<file path="src/rtl/shifter_seq_if.sv">
// rtl/shifter_seq_if.sv - start/busy/done command and result bundle for shifter_seq
interface shifter_seq_if #(
  parameter int WIDTH   = 8,
  parameter int SHAMT_W = 3
);
  logic               start;
  logic [2:0]         op;
  logic [SHAMT_W-1:0] shamt;
  logic [WIDTH-1:0]   d_in;
  logic [WIDTH-1:0]   d_out;
  logic               busy;
  logic               done;

  modport master (
    output start, op, shamt, d_in,
    input  d_out, busy, done
  );

  modport slave (
    input  start, op, shamt, d_in,
    output d_out, busy, done
  );
endinterface

</file>
<file path="src/rtl/shifter_seq.sv">
// rtl/shifter_seq.sv - one-bit-per-clock shifter with start/busy/done handshake
// ROL/ROR exist only when SHIFTER_SEQ_ROTATE_EN is defined; otherwise they decode as NOP.
module shifter_seq #(
  parameter int WIDTH   = 8,
  parameter int SHAMT_W = 3
) (
  input  logic        clk,
  input  logic        reset_n,
  shifter_seq_if.slave bus
);
  localparam logic [2:0] OP_LOAD = 3'b001;
  localparam logic [2:0] OP_LSL  = 3'b010;
  localparam logic [2:0] OP_LSR  = 3'b011;
  localparam logic [2:0] OP_ASR  = 3'b100;
`ifdef SHIFTER_SEQ_ROTATE_EN
  localparam logic [2:0] OP_ROL  = 3'b101;
  localparam logic [2:0] OP_ROR  = 3'b110;
`endif

  typedef enum logic [1:0] {
    S_IDLE  = 2'd0,
    S_SHIFT = 2'd1,
    S_DONE  = 2'd2
  } state_t;

  state_t             state, state_nxt;
  logic [SHAMT_W-1:0] cnt, cnt_nxt;
  logic [2:0]         op_q, op_nxt;
  logic [WIDTH-1:0]   d_q, d_nxt;

  function automatic logic is_shift(input logic [2:0] o);
    logic r;
    r = 1'b0;
    case (o)
      OP_LSL, OP_LSR, OP_ASR: r = 1'b1;
`ifdef SHIFTER_SEQ_ROTATE_EN
      OP_ROL, OP_ROR:         r = 1'b1;
`endif
      default:                r = 1'b0;
    endcase
    return r;
  endfunction

  function automatic logic [WIDTH-1:0] step(input logic [2:0] o, input logic [WIDTH-1:0] d);
    logic [WIDTH-1:0] r;
    r = d;
    case (o)
      OP_LSL: r = {d[WIDTH-2:0], 1'b0};
      OP_LSR: r = {1'b0, d[WIDTH-1:1]};
      OP_ASR: r = {d[WIDTH-1], d[WIDTH-1:1]};
`ifdef SHIFTER_SEQ_ROTATE_EN
      OP_ROL: r = {d[WIDTH-2:0], d[WIDTH-1]};
      OP_ROR: r = {d[0], d[WIDTH-1:1]};
`endif
      default: r = d;
    endcase
    return r;
  endfunction

  always_ff @(posedge clk or negedge reset_n) begin
    if (!reset_n) begin
      state <= S_IDLE;
      cnt   <= '0;
      op_q  <= '0;
      d_q   <= '0;
    end else begin
      state <= state_nxt;
      cnt   <= cnt_nxt;
      op_q  <= op_nxt;
      d_q   <= d_nxt;
    end
  end

  always_comb begin
    state_nxt = state;
    cnt_nxt   = cnt;
    op_nxt    = op_q;
    d_nxt     = d_q;
    case (state)
      S_IDLE, S_DONE: begin
        if (bus.start) begin
          op_nxt  = bus.op;
          cnt_nxt = bus.shamt;
          if (bus.op == OP_LOAD) begin
            d_nxt     = bus.d_in;
            state_nxt = S_DONE;
          end else if (is_shift(bus.op) && (bus.shamt != '0)) begin
            state_nxt = S_SHIFT;
          end else begin
            state_nxt = S_DONE;
          end
        end else begin
          state_nxt = S_IDLE;
        end
      end
      S_SHIFT: begin
        // The edge that applies the last step (counter at 1) also enters DONE.
        d_nxt   = step(op_q, d_q);
        cnt_nxt = cnt - SHAMT_W'(1);
        if (cnt == SHAMT_W'(1)) begin
          state_nxt = S_DONE;
        end
      end
      default: state_nxt = S_IDLE;
    endcase
  end

  assign bus.d_out = d_q;
  assign bus.busy  = (state == S_SHIFT);
  assign bus.done  = (state == S_DONE);
endmodule
</file>
<file path="src/flat_wrapper.sv">
// flat-port wrapper written by rule: the top's interface ports become plain ports
module shifter_seq_flat 
#(
  parameter int WIDTH   = 8,
  parameter int SHAMT_W = 3
)
  (clk, reset_n, bus_start, bus_op, bus_shamt, bus_d_in, bus_d_out, bus_busy, bus_done);
  shifter_seq_if #(.WIDTH(WIDTH), .SHAMT_W(SHAMT_W)) bus_i ();
  input  logic clk;
  input  logic reset_n;
  input wire logic [$bits(bus_i.start)-1:0] bus_start;
  input wire logic [$bits(bus_i.op)-1:0] bus_op;
  input wire logic [$bits(bus_i.shamt)-1:0] bus_shamt;
  input wire logic [$bits(bus_i.d_in)-1:0] bus_d_in;
  output wire logic [$bits(bus_i.d_out)-1:0] bus_d_out;
  output wire logic [$bits(bus_i.busy)-1:0] bus_busy;
  output wire logic [$bits(bus_i.done)-1:0] bus_done;
  assign bus_i.start = bus_start;
  assign bus_i.op = bus_op;
  assign bus_i.shamt = bus_shamt;
  assign bus_i.d_in = bus_d_in;
  assign bus_d_out = bus_i.d_out;
  assign bus_busy = bus_i.busy;
  assign bus_done = bus_i.done;
  shifter_seq #(.WIDTH(WIDTH), .SHAMT_W(SHAMT_W)) u_core (.clk(clk), .reset_n(reset_n), .bus(bus_i));
endmodule
</file>
<file path="config.mk">
export PLATFORM = ihp-sg13g2
export DESIGN_NAME = shifter_seq_flat
export DESIGN_NICKNAME = d
export VERILOG_FILES = /design/src/rtl/shifter_seq_if.sv /design/src/rtl/shifter_seq.sv /design/src/flat_wrapper.sv
export SDC_FILE = /design/constraint.sdc
export NUM_CORES = 1
export LEC_CHECK = 0
export BUFFER_PORTS_ARGS = -buffer_cell sg13g2_buf_2
export CAP_MARGIN = 30
export CORE_AREA = 17 17 80 83
export CTS_CLUSTER_DIAMETER = 150
export DETAILED_ROUTE_END_ITERATION = 8
export DIE_AREA = 0 0 97 100
export GPL_TIMING_DRIVEN = 0
export HOLD_SLACK_MARGIN = 0.15
export PLACE_DENSITY = 0.76
export SLEW_MARGIN = 20
export SYNTH_ARGS = -nofsm -noshare
export SYNTH_HDL_FRONTEND = slang
export SYNTH_SLANG_ARGS = --single-unit
</file>
<file path="constraint.sdc">
create_clock -name clk -period 2.4 [get_ports clk]
set_clock_uncertainty 0.15 [all_clocks]
set_input_delay 0.48 -clock clk [delete_from_list [all_inputs] [get_ports clk]]
set_output_delay 0.48 -clock clk [all_outputs]
set_load 0.1 [all_outputs]
</file>
### After elaboration in Yosys (flattened, before gate mapping)

Index checks and enable logic that the tools add are counted.

| word-level totals | value |
|---|---|
| flip-flop bits (word level) | 16 |
| bits of input ports | 17 |
| output and inout port bits | 10 |
| logic and storage cells | 47 |

| cells by class | value |
|---|---|
| add/sub/neg operators | 1 |
| eq/ne operators | 16 |
| mux-type cells | 15 |
| reduce and logical (&&, ||, !) cells | 10 |

Operators with widths:

| operator | count |
|---|---|
| 8-bit case mux with 3 select lines | 1 |
| 8-bit two-way mux | 2 |
| 8-bit case mux with 2 select lines | 1 |
| 3-bit by 2-bit == test with 1-bit output (second input constant) | 4 |
| 2-bit two-way mux | 4 |
| 3-bit by 1-bit == test with 1-bit output (second input constant) | 2 |
| 3-bit == test (second input constant) | 2 |
| 3-bit case mux with 2 select lines | 1 |
| 5-bit AND reduction | 1 |
| 1-bit two-way mux | 4 |
| 2-bit by 1-bit inequality test with 1-bit output (second input constant) | 2 |
| 2-bit inequality test (second input constant) | 2 |
| 4-bit by 1-bit inequality test with 1-bit output (second input constant) | 1 |
| 2-bit case mux with 2 select lines | 1 |
| 2-bit AND reduction | 2 |
| 4-bit AND reduction | 1 |
| 3-bit two-way mux | 1 |
| 3-bit by 1-bit inequality test with 1-bit output (second input constant) | 1 |
| 3-bit nonzero test | 1 |
| 3-bit OR reduction | 1 |
| 3-bit by 1-bit subtractor with 3-bit output (second input constant) | 1 |
| 2-bit by 1-bit == test with 1-bit output (second input constant) | 1 |
| 2-bit == test (second input constant) | 1 |
| 2-bit zero test | 1 |
| 3 further kinds | 3 |

### Depth between registers and ports, before layout

Gate-level depths: netlist (run 1).

| logic depth | value |
|---|---|
| word-level depth | 11 |
| gate-level depth with buffers | 6 |
| mapped depth without buffers | 5 |

### Worst setup path after synthesis (run 1)

OpenSTA, ideal clock, no wires.

| timing path | value |
|---|---|
| kind | register to output |
| from | register u_core.state[1] |
| to | output bus_done |
| data arrival time | 807 ps |
| setup slack | 963 ps |
| stages on the path, launching flop included | 2 |
| cell sequence | dfrbpq_1 > nor2b_1 |

| on the way | value |
|---|---|
| word-level cells in the longest chain between the ends | 1 |

RTL lines:

| element | RTL line | source |
|---|---|---|
| start: declaration | shifter_seq.sv:26 | `state_t state, state_nxt;` |
| start signal: assignment | shifter_seq.sv:67 | `state <= state_nxt;` |
| 2-bit == test | shifter_seq.sv:110 | `assign bus.done = (state == S_DONE);` |
| end: declaration | flat_wrapper.sv:17 | `output wire logic [$bits(bus_i.done)-1:0] bus_done;` |

No other way between the ends.

### Worst setup path in the final report (run 1)

| timing path | value |
|---|---|
| from | register u_core.state[1] |
| to | output bus_busy |

| on the way | value |
|---|---|
| word-level cells in the longest chain between the ends | 1 |

RTL lines:

| element | RTL line | source |
|---|---|---|
| 2-bit by 1-bit == test with 1-bit output | shifter_seq.sv:109 | `assign bus.busy = (state == S_SHIFT);` |
| end: declaration | flat_wrapper.sv:16 | `output wire logic [$bits(bus_i.busy)-1:0] bus_busy;` |

No other way between the ends.

==> results of run 1 <==
[routing by layer]
layer	share of wire [%]	global-route usage, %	up-vias
Metal1	-	-	539
Metal5	0	0	-
Metal3	40	9.53	41
Metal4	4.3	0.426	0
Metal2	55	18.2	441
[metrics by stage]
step	hold WS, ns	std cells	worst slack, ns	instance area, um^2	utilization, %
floorplan	0.141	125	0.963	1900	-
global placement	0.154	151	0.953	2140	56.6
detailed placement	0.166	159	0.807	2190	58.1
CTS	0.181	164	0.794	2240	59.3
global route	0.230	164	0.724	2240	59.3
finish	0.182	164	0.806	2240	59.3
[cells by family (layout without fill, tap and decap cells)]
kind of cell    after synthesis  in the layout
flops                        16             16
mux                           4              4
buf+inv                      14             53
simple gates                 68             68
compound gates               23             23
[power groups by stage]
stage	logic (uW)	registers, uW	clock network, uW
finish	696	584	100
global route	749	599	114
CTS	698	586	101
detailed placement	695	591	0
global placement	667	585	0
floorplan	360	758	0
[sequential cells by signal (all words and copies together), names as in the netlist]
register,flops
u_core.bus.d_out,8
u_core.cnt,3
u_core.op_q,3
u_core.state,2
[worst min-delay path, delay by kind of cell, from the launching register on]
family           cells  cell delay (ns)
DFF                  1             0.20
and+or+nand+nor      2             0.10
[layout make-up]
type | instances | area, um^2
multi-input cells | 95 | 985
plain buffers | 6 | 87.1
inverters | 8 | 43.5
flip-flops and latches | 16 | 784
fillers | 232 | 1530
repair buffers | 34 | 294
clock buffers | 5 | 45.4
[Yosys cell counts (all sizes together)]
| master | count |
|---|---|
| a21o | 2 |
| a21oi | 1 |
| a221oi | 8 |
| a22oi | 2 |
| and2 | 3 |
| buf | 6 |
| dfrbpq | 16 |
| inv | 8 |
| mux2 | 4 |
| nand2 | 9 |
| nand2b | 7 |
| nand3 | 8 |
| nand3b | 5 |
| nand4 | 3 |
| nor2 | 13 |
| nor2b | 6 |
| nor3 | 7 |
| nor4 | 1 |
| o21ai | 10 |
| or2 | 1 |
| or3 | 4 |
| or4 | 1 |
[how the worst min path moves through the flow]
stage / depth (start not counted) / end / from
2_1_floorplan: 2 / u_core.cnt[0] / u_core.cnt[0]
3_3_place_gp: 2 / u_core.cnt[0] / u_core.cnt[0]
3_5_place_dp: 2 / u_core.cnt[0] / u_core.cnt[0]
4_1_cts: 2 / u_core.cnt[0] / u_core.cnt[0]
5_1_grt: 2 / u_core.bus.d_out[6] / u_core.bus.d_out[6]
6_report: 2 / u_core.cnt[0] / u_core.cnt[0]
==> metrics.md, run 1 <==
| Metric | Value |
|---|---|
| Internal | 793 uW |
| CP max-delay cell | buf_2 |
| Worst flop-to-flop path endpoint | u_core.bus.d_out[5] |
| R2r startpoint | u_core.op_q[1] |
| N_diodes | 0 |
| CTS root buf | buf_2 |
| Comb power frac | around 50% |
| CP Launch Type | register |
| Max stage delay on crit path | approximately 0.21 ns |
| CP startpoint | u_core.state[1] |
| Detailed-router iteration count before antenna repair | 4 |
| Synth Register Bits | 16 |
| Fraction of the mapped netlist area in compound gates | around 14% |
| Status | finished clean |
| Arrival time worst endpoint | ~0.96 ns |
| Die width | just under 100 um |
| FP Rows | 16 |
| CTS clock-pin slew for the worst setup and hold paths | about 0.050 ns |
| DP HPWL | between 3 and 4 mm |
| Die ar. | 9700 um^2 |
| Clk buf depth | 2 |
| Initial Util | about half |
| Chip height | approximately 100 um |
| Final wirelength | 4.11 mm |
| Crit end category | output pin |
| Vias in the first global route | about 1100 |
| Post-Syn Instances | between 100 and 150 |
| Pin count of the biggest net entering global routing | 9 |
| DR WL/cell | between 20 and 30 um |
| Drc violations | 0 |
| Skew-Pair Late Insertion Delay | ~0.18 ns |
| Max Transition Viols Final | 0 |
| First-pass GRT wire length | about 7 mm |
| XOR/XNOR share of the synthesized area | 0% |
| Largest family of logic cells by synthesized area | simple AND/OR/NAND/NOR gates |
| Highest-count cells in the layout ignoring fill and taps | 33 x buf_2, 16 x dfrbpq_1, 13 x nor2_1 |
| Final setup TNS | 0 ns |
| Initial antenna violation count | 0 |
| Relative slew slack | roughly 87% |
| WP buf/inv | 3 |
| Top-area cell type share of the netlist area | 41.3% |
| Clock power frac | 7.3% |
| Hold Violations, Final | 0 |
| Worst setup path endpoint | bus_busy |
| Avg Inst Size Synth | roughly 15 um^2 |
| Commonest non-fill, non-tap cell in the layout | buf_2 |
| Initial drt markers | 81 |
| GR Overflow Total | 0 |
| Tot GR Track Use | ~6.7% |
| Tap cells | 0 |
| IO buf count | 26 |
| Routed Metal3 length | ~1.7 mm |
| Post-CTS Resized | 0 |
| Setup Fix Bufs, Post-CTS | 0 |
| Max-fanout violation count | 0 |
| Worst R2R Path Depth | 7 |
| Crit path max fanout | 6 |
| Switch Pwr | ~600 uW |
| Area delta synth->final | 17.9% |
| Fin nets | approximately 180 |
| CTS sink cnt | 16 |
| WP depth | 4 |
| RSZ-0062 raised after global routing | false |
| Simple-gate share of the synthesized area | about a third |
| Post-Syn Area | ~1900 um^2 |
| Switching Fraction | 42.6% |
| Share of cells above drive strength 1 | 25.0% |
| Synth area leader | dfrbpq_1 |
| Crit share post-route | between 60% and 70% |
| Fmax | 0.627 GHz |
| Power density over the cells | about 620 nW/um^2 |
| Worst setup path category | register to output pin |
| Core ar. | around 3800 um^2 |
| Area contributors post-synth | dfrbpq_1 41%, a221oi_1 6.1%, nor2_1 5.0% |
| Vias/cell | a little over 6 |
| Via count | a little over 1000 |
| Io pins | 27 |
| Post-synthesis net count | 142 |
| CTS Hold Bufs | 0 |
| CP top delay family | buffers and inverters |
| CTS buffer count | 5 |
| Mux share of post-synthesis cell area | approximately 3.8% |
| Netlist cell types | 28 |
| Total Power | ~1400 uW |
| Leak | roughly 0.10 uW |
| Register-to-register setup slack | 0.94 ns |
| Yosys warns | 1 |
| Critical path required time | ~1.8 ns |
| Final setup violation count | 0 |
| Post-DRT Antenna Nets | 0 |
| Seq/Total Area, Yosys | about two fifths |
| Peak supply drop | between 4000 and 5000 uV |
| Reg power frac | around 42% |
| Max cap viols | 0 |
| # H-tree levels | 2 |
| Tmin final | 1.59 ns |
| Wire length on Metal4 | 178 um |
| Crit-path cells | nand2b_2 > inv_1 > buf_8 > buf_2 |
| Hold WC Path Type | register to register |
| Wl on Metal2 | 2.27 mm |
| Routability Congestion | between 0.5 and 0.6 |
| CTS tree | done |
| Least-Margin Pin Slew | ~0.32 ns |
Note: power is estimated with default switching activity, not from simulation.
==> run 2: changes to the inputs <==
--- a/config.mk
+++ b/config.mk
@@ -7,13 +7,13 @@
 export LEC_CHECK = 0
 export BUFFER_PORTS_ARGS = -buffer_cell sg13g2_buf_2
 export CAP_MARGIN = 30
-export CORE_AREA = 17 17 80 83
+export CORE_MARGIN = 17
+export CORE_UTILIZATION = 49
 export CTS_CLUSTER_DIAMETER = 150
 export DETAILED_ROUTE_END_ITERATION = 8
-export DIE_AREA = 0 0 97 100
 export GPL_TIMING_DRIVEN = 0
 export HOLD_SLACK_MARGIN = 0.15
-export PLACE_DENSITY = 0.76
+export PLACE_DENSITY = 0.8
 export SLEW_MARGIN = 20
 export SYNTH_ARGS = -nofsm -noshare
 export SYNTH_HDL_FRONTEND = slang
==> constraint.sdc (replaced) <==
create_clock -name clk -period 1.3 [get_ports clk]
set_clock_uncertainty 0.15 [all_clocks]
set_input_delay 0.26 -clock clk [delete_from_list [all_inputs] [get_ports clk]]
set_output_delay 0.26 -clock clk [all_outputs]
set_load 0.1 [all_outputs]
==> metrics.md, run 2 (synthesis gave the netlist of run 1 again) <==
| Metric | Value |
|---|---|
| Status | finished clean |
| N_diodes | 0 (unchanged) |
| Pin count of the biggest net entering global routing | 9 (unchanged) |
| Fmax | 0.790 GHz |
| Critical path required time | 1.18 ns (-0.59 ns) |
| Peak supply drop | 7080 uV (+58%) |
| Cell area after layout | 2540 um^2 (+13%) |
| Max-fanout violation count | 0 (unchanged) |
| Detailed-router iteration count before antenna repair | 4 (unchanged) |
| Register-to-register setup slack | 0.03 ns (-0.91 ns) |
| CTS tree | done |
| Placed cell count | 159 (unchanged) |
| CTS sink cnt | 16 (unchanged) |
| Max cap viols | 0 (unchanged) |
| Final wirelength | 4.57 mm (+11%) |
| Leak | 0.0812 uW (-22%) |
| Tot GR Track Use | 7.27% (+0.58 points) |
| Die ar. | 9270 um^2 (-4.5%) |
| CTS root buf | buf_2 |
| Crit share post-route | 97.3% |
| Arrival time worst endpoint | 1.14 ns (+0.18 ns) |
| Hold WS | 0.161 ns (-0.0208 ns) |
| IO buf count | 26 (unchanged) |
| First-pass GRT wire length | 7.31 mm (+4.9%) |
| Routability Congestion | 0.480 (-4.3%) |
| Fin nets | 201 (+9.8%) |
| DR WL/cell | 25.1 um (+0.38%) |
| Max Transition Viols Final | 0 (unchanged) |
| Initial drt markers | 203 (+150%) |
| Layout Cells excl Fill | 182 (+11%) |
| Share of cells above drive strength 1 | 26.9% (+1.9 points) |
| Vias/cell | 6.38 (+2.5%) |
| Skew-Pair Late Insertion Delay | 0.19 ns (about the same) |
| Area delta synth->final | 33.5% |
| Tap cells | 0 (unchanged) |
| Tmin final | 1.27 ns |
| Clk buf depth | 2 (unchanged) |
| DP HPWL | 3.44 mm (+3.0%) |
| Power density over the cells | 1060 nW/um^2 (+73%) |
| Die width | 96.3 um (-0.76%) |
| Total Power | 2700 uW (+96%) |
| CP Launch Type | register |
| Final setup violation count | 0 (unchanged) |
| GR Overflow Total | 0 (unchanged) |
| Post-DRT Antenna Nets | 0 (unchanged) |
| Initial antenna violation count | 0 (unchanged) |
| Max reg flops | 8 (unchanged) |
| CTS clock-pin slew for the worst setup and hold paths | 0.05 ns (about the same) |
| Vias in the first global route | 1145 (+3.2%) |
| Drc violations | 0 (unchanged) |
| Worst setup path category | register to register |
| Io pins | 27 (unchanged) |
| Hold WC Path Type | input port to register |
| Crit path max fanout | 8 (+2) |
| Highest-count cells in the layout ignoring fill and taps | 34 x buf_2, 15 x dfrbpq_1, 13 x nor2_1 |
| Crit end category | register |
| DP Area | 2190 um^2 (unchanged) |
| Hold_sp | bus_op[1] |
| Via count | 1161 (+14%) |
| R2r startpoint | u_core.op_q[1] |
| Final setup TNS | 0 ns (unchanged) |
| Initial Util | 54.1% (+3.8 points) |
| Core ar. | 3510 um^2 (-7.0%) |
| # H-tree levels | 2 (unchanged) |
| CTS buffer count | 5 (unchanged) |
| FP Rows | 15 (-1) |
| Least-Margin Pin Slew | 0.339 ns (+0.0196 ns) |
| Hold Violations, Final | 0 (unchanged) |
| Relative slew slack | 86.5% (-0.78 points) |
| Commonest non-fill, non-tap cell in the layout | buf_2 |
| Chip height | 96.3 um (-3.7%) |
| CP startpoint | u_core.op_q[1] |
| Fill cells | 159 (-31%) |
## run 2: path summary, 6_finish.rpt
kind                                        to  cells past startpoint
hold reg to reg                  u_core.cnt[0]                      2
max in group asynchronous  u_core.bus.d_out[3]                      2
hold / removal                  u_core.op_q[1]                      2
min in group asynchronous      u_core.state[0]                      2
setup / recovery           u_core.bus.d_out[3]                      7
setup reg to reg           u_core.bus.d_out[3]                      7
## run 2: critical path, stage by stage, from the launching register on
cell and delay (ns):
dfrbpq_2 0.19, buf_8 0.07, buf_8 0.08, nor2b_2 0.09, buf_8 0.09, a21o_2 0.15, and2_1 0.11, a221oi_1 0.18
## run 2: per-layer routing
layer,vias up,routed length (um),global-route usage [%]
Metal3,70,1790,9.97
Metal2,518,2450,20.5
Metal1,573,-,-
Metal4,0,326,0
Metal5,-,0,0
## run 2: repair_timing
action	4_1_cts	5_1_grt
setup endpoints to repair	9	9
hold endpoints to repair	11	1
pin swaps	2	4
hold buffers	11	1
resized for setup	6	8
setup buffers	0	6
## run 2: area by class of cell
type                            count  area (um^2)  area share [%]
Multi-Input combinational cell     95          991            39.1
Timing Repair Buffer               52          577            22.7
Inverter                            8         45.4            1.79
Sequential cell                    16          786            31.0
Clock buffer                        5         45.4            1.79
Buffer                              6         92.5            3.65
## run 2: metrics by stage
stage | setup slack (ns) | util, %
finish | 0.0348 | 72.2
detailed placement | -0.149 | 62.5
global route | -0.0140 | 72.2
floorplan | 0.0832 | -
global placement | 0.0801 | 60.8
CTS | 0.00365 | 69.5
## run 2: power by group
part	internal (uW)	switching, uW
combinational	542	881
clock	76.1	111
sequential	948	142
==> run 3: changes to the inputs <==
--- a/config.mk
+++ b/config.mk
@@ -5,15 +5,17 @@
 export SDC_FILE = /design/constraint.sdc
 export NUM_CORES = 1
 export LEC_CHECK = 0
+export ABC_AREA = 1
 export BUFFER_PORTS_ARGS = -buffer_cell sg13g2_buf_2
 export CAP_MARGIN = 30
-export CORE_MARGIN = 17
-export CORE_UTILIZATION = 49
+export CORE_AREA = 17 17 80 83
 export CTS_CLUSTER_DIAMETER = 150
 export DETAILED_ROUTE_END_ITERATION = 8
+export DIE_AREA = 0 0 97 100
 export GPL_TIMING_DRIVEN = 0
 export HOLD_SLACK_MARGIN = 0.15
-export PLACE_DENSITY = 0.8
+export PLACE_DENSITY = 0.74
+export REMOVE_ABC_BUFFERS = 1
 export SLEW_MARGIN = 20
 export SYNTH_ARGS = -nofsm -noshare
 export SYNTH_HDL_FRONTEND = slang
==> metrics.md, run 3 <==
| Metric | Value |
|---|---|
| CTS buffer count | 5 (unchanged) |
| Commonest non-fill, non-tap cell in the layout | buf_2 |
| Core ar. | 3770 um^2 (+7.5%) |
| Peak supply drop | 8980 uV (+27%) |
| Synth top cells by count | 25 x nand2_1, 19 x nand3_1, 17 x inv_1 |
| Post-DRT Antenna Nets | 0 (unchanged) |
| Top-area cell type share of the netlist area | 45.4% (+4.1 points) |
| Final wirelength | 3.58 mm (-22%) |
| Worst setup path category | input port to register |
| Fmax | 0.809 GHz (+2.4%) |
| CTS sink cnt | 16 (unchanged) |
| Routability Congestion | 0.458 (-4.5%) |
| Crit share post-route | 95.1% (-2.3 points) |
| Drc violations | 0 (unchanged) |
| DR WL/cell | 20.1 um (-20%) |
| Hold Violations, Final | 0 (unchanged) |
| Max-fanout violation count | 0 (unchanged) |
| Tap cells | 0 (unchanged) |
| WP buf/inv | 2 (-1) |
| Pre-CTS setup slack | -0.184 ns (-0.0346 ns) |
| GR Overflow Total | 0 (unchanged) |
| Worst flop-to-flop path endpoint | u_core.bus.d_out[3] |
| Max reg flops | 8 (unchanged) |
| Via count | 949 (-18%) |
| WP depth | 7 (unchanged) |
| Max Transition Viols Final | 0 (unchanged) |
| Share of cells above drive strength 1 | 24.7% (-2.2 points) |
| Max cap viols | 0 (unchanged) |
| R2r startpoint | u_core.op_q[1] |
| Vias in the first global route | 1028 (-10%) |
| Crit end category | register |
| Hold WC Path Type | register to register |
| Yosys warns | 1 (unchanged) |
| Post-Syn Area | 1730 um^2 (-9.1%) |
| CP max-delay cell | dlygate4sd3_1 |
| N_diodes | 0 (unchanged) |
| Status | finished clean |
| Area delta synth->final | 27.1% |
| Crit path max fanout | 8 (unchanged) |
| CP startpoint | bus_op[0] |
| Avg Inst Size Synth | 13.1 um^2 (-14%) |
| Max stage delay on crit path | 0.38 ns (+0.19 ns) |
| First-pass GRT wire length | 5.97 mm (-18%) |
| Area contributors post-synth | dfrbpq_1 45%, nand2_1 11%, nand3_1 10% |
| Initial drt markers | 91 (-55%) |
| Tot GR Track Use | 5.78% (-1.5 points) |
| Die ar. | 9700 um^2 (+4.7%) |
| Crit-path cells | dlygate4sd3_1 > buf_2 > nand3_1 > nand2_2 > nor2_2 > nor2b_1 > a21oi_1 |
| Worst setup margin | 0.0641 ns (+0.0293 ns) |
| Final setup violation count | 0 (unchanged) |
| Pin count of the biggest net entering global routing | 9 (unchanged) |
| Register-to-register setup slack | 0.13 ns (+0.10 ns) |
| Die width | 97 um (+0.76%) |
| CTS root buf | buf_2 |
| IO buf count | 26 (unchanged) |
| Tmin final | 1.24 ns (-0.0293 ns) |
| CTS tree | done |
| Leak | 0.108 uW (+33%) |
| Vias/cell | 5.33 (-16%) |
| CP Launch Type | input port |
| Fin nets | 197 (-2.0%) |
| Skew-Pair Late Insertion Delay | 0.19 ns (about the same) |
| Relative slew slack | 87.5% (+1.0 points) |
| Post-Syn Instances | 132 (+5.6%) |
| Clk buf depth | 2 (unchanged) |
| Synth area leader | dfrbpq_1 |
| Detailed-router iteration count before antenna repair | 4 (unchanged) |
| Arrival time worst endpoint | 1.15 ns (about the same) |
| FP Rows | 16 (+1) |
| Netlist cell types | 19 (-32%) |
| Synth Register Bits | 16 (unchanged) |
| Io pins | 27 (unchanged) |
| Worst R2R Path Depth | 7 (unchanged) |
| Worst setup path endpoint | u_core.bus.d_out[3] |
| Initial antenna violation count | 0 (unchanged) |
| DP HPWL | 2.76 mm (-20%) |
| Ys flop type | dfrbpq_1 |
| Post-layout util | 58.2% (-14 points) |
| Chip height | 100 um (+3.9%) |
| Most frequent cell after synthesis | nand2_1 |
| CP top delay family | buffers and inverters |
| Least-Margin Pin Slew | 0.313 ns (-0.0259 ns) |
| Initial Util | 45.8% (-8.3 points) |
| # H-tree levels | 2 (unchanged) |
| Seq/Total Area, Yosys | 45.4% (+4.1 points) |
| Power density over the cells | 1160 nW/um^2 (+9.0%) |
| Total Power | 2550 uW (-5.7%) |
| Highest-count cells in the layout ignoring fill and taps | 34 x buf_2, 24 x nand2_1, 19 x nand3_1 |
| CTS clock-pin slew for the worst setup and hold paths | 0.05 ns (about the same) |
| Critical path required time | 1.21 ns (+0.03 ns) |
[run 3: what timing repair did]
item                                    4_1_cts  5_1_grt
setup buffers                                 4        2
endpoints found under the setup margin        7        9
hold buffers                                  6        0
endpoints found under the hold margin         6        0
gates resized for setup                       4        3
pin swaps                                     2        2
[run 3: area by class of cell]
| class | instances | area, um^2 |
|---|---|---|
| multi-input cells | 93 | 807 |
| repair buffers | 45 | 448 |
| fillers | 227 | 1580 |
| inverters | 19 | 111 |
| clock buffers | 5 | 45.4 |
| flip-flops and latches | 16 | 784 |
[run 3: how the worst min path moves through the flow]
stage	from	to	slack, ns	cells after the start
2_1_floorplan	u_core.op_q[0]	u_core.op_q[0]	0.13	2
3_3_place_gp	u_core.op_q[0]	u_core.op_q[0]	0.15	2
3_5_place_dp	u_core.bus.d_out[0]	u_core.bus.d_out[0]	0.15	2
4_1_cts	bus_d_in[0]	u_core.bus.d_out[0]	0.16	3
5_1_grt	bus_d_in[0]	u_core.bus.d_out[0]	0.17	3
6_report	u_core.bus.d_out[0]	u_core.bus.d_out[0]	0.17	2
[run 3: kinds of logic (layout without fill, tap and decap cells)]
family	count (synthesis)	in the layout	share of synthesized area, %
flip-flops	16	16	45.4
buffers and inverters	23	69	8.30
AND/OR/NAND/NOR	76	76	37.1
AO/OA/AOI/OAI	17	17	9.24
[run 3: metal layers]
layer / global-route usage (%) / up-vias / wire (um)
Metal1: - / 531 / -
Metal2: 16.4 / 398 / 2090
Metal3: 8.01 / 20 / 1410
Metal4: 0 / 0 / 80
Metal5: 0 / - / 0
[run 3: worst reg2reg max path, stage by stage (launching register included)]
cell      delay, ns
dfrbpq_1       0.18
inv_1          0.06
nand3_1        0.12
buf_1          0.17
nor2_2         0.12
buf_2          0.12
nor3_1         0.05
a21oi_1        0.08
[run 3: power breakdown]
| part | internal, uW | total (uW) | switching, uW |
|---|---|---|---|
| Combinational | 384 | 1290 | 906 |
| Sequential | 972 | 1080 | 104 |
| Clock | 75.9 | 181 | 105 |
| Total | 1430 | 2550 | 1110 |
[run 3: per-stage QoR]
stage / instances / setup TNS, ns / instance area, um^2 / hold WS [ns]
CTS: 177 / 0 / 2180 / 0.162
global placement: 154 / -1.38 / 1930 / 0.151
global route: 178 / -0.00473 / 2200 / 0.172
detailed placement: 162 / -1.27 / 1990 / 0.147
floorplan: 128 / -1.37 / 1690 / 0.128
finish: 178 / 0 / 2200 / 0.165
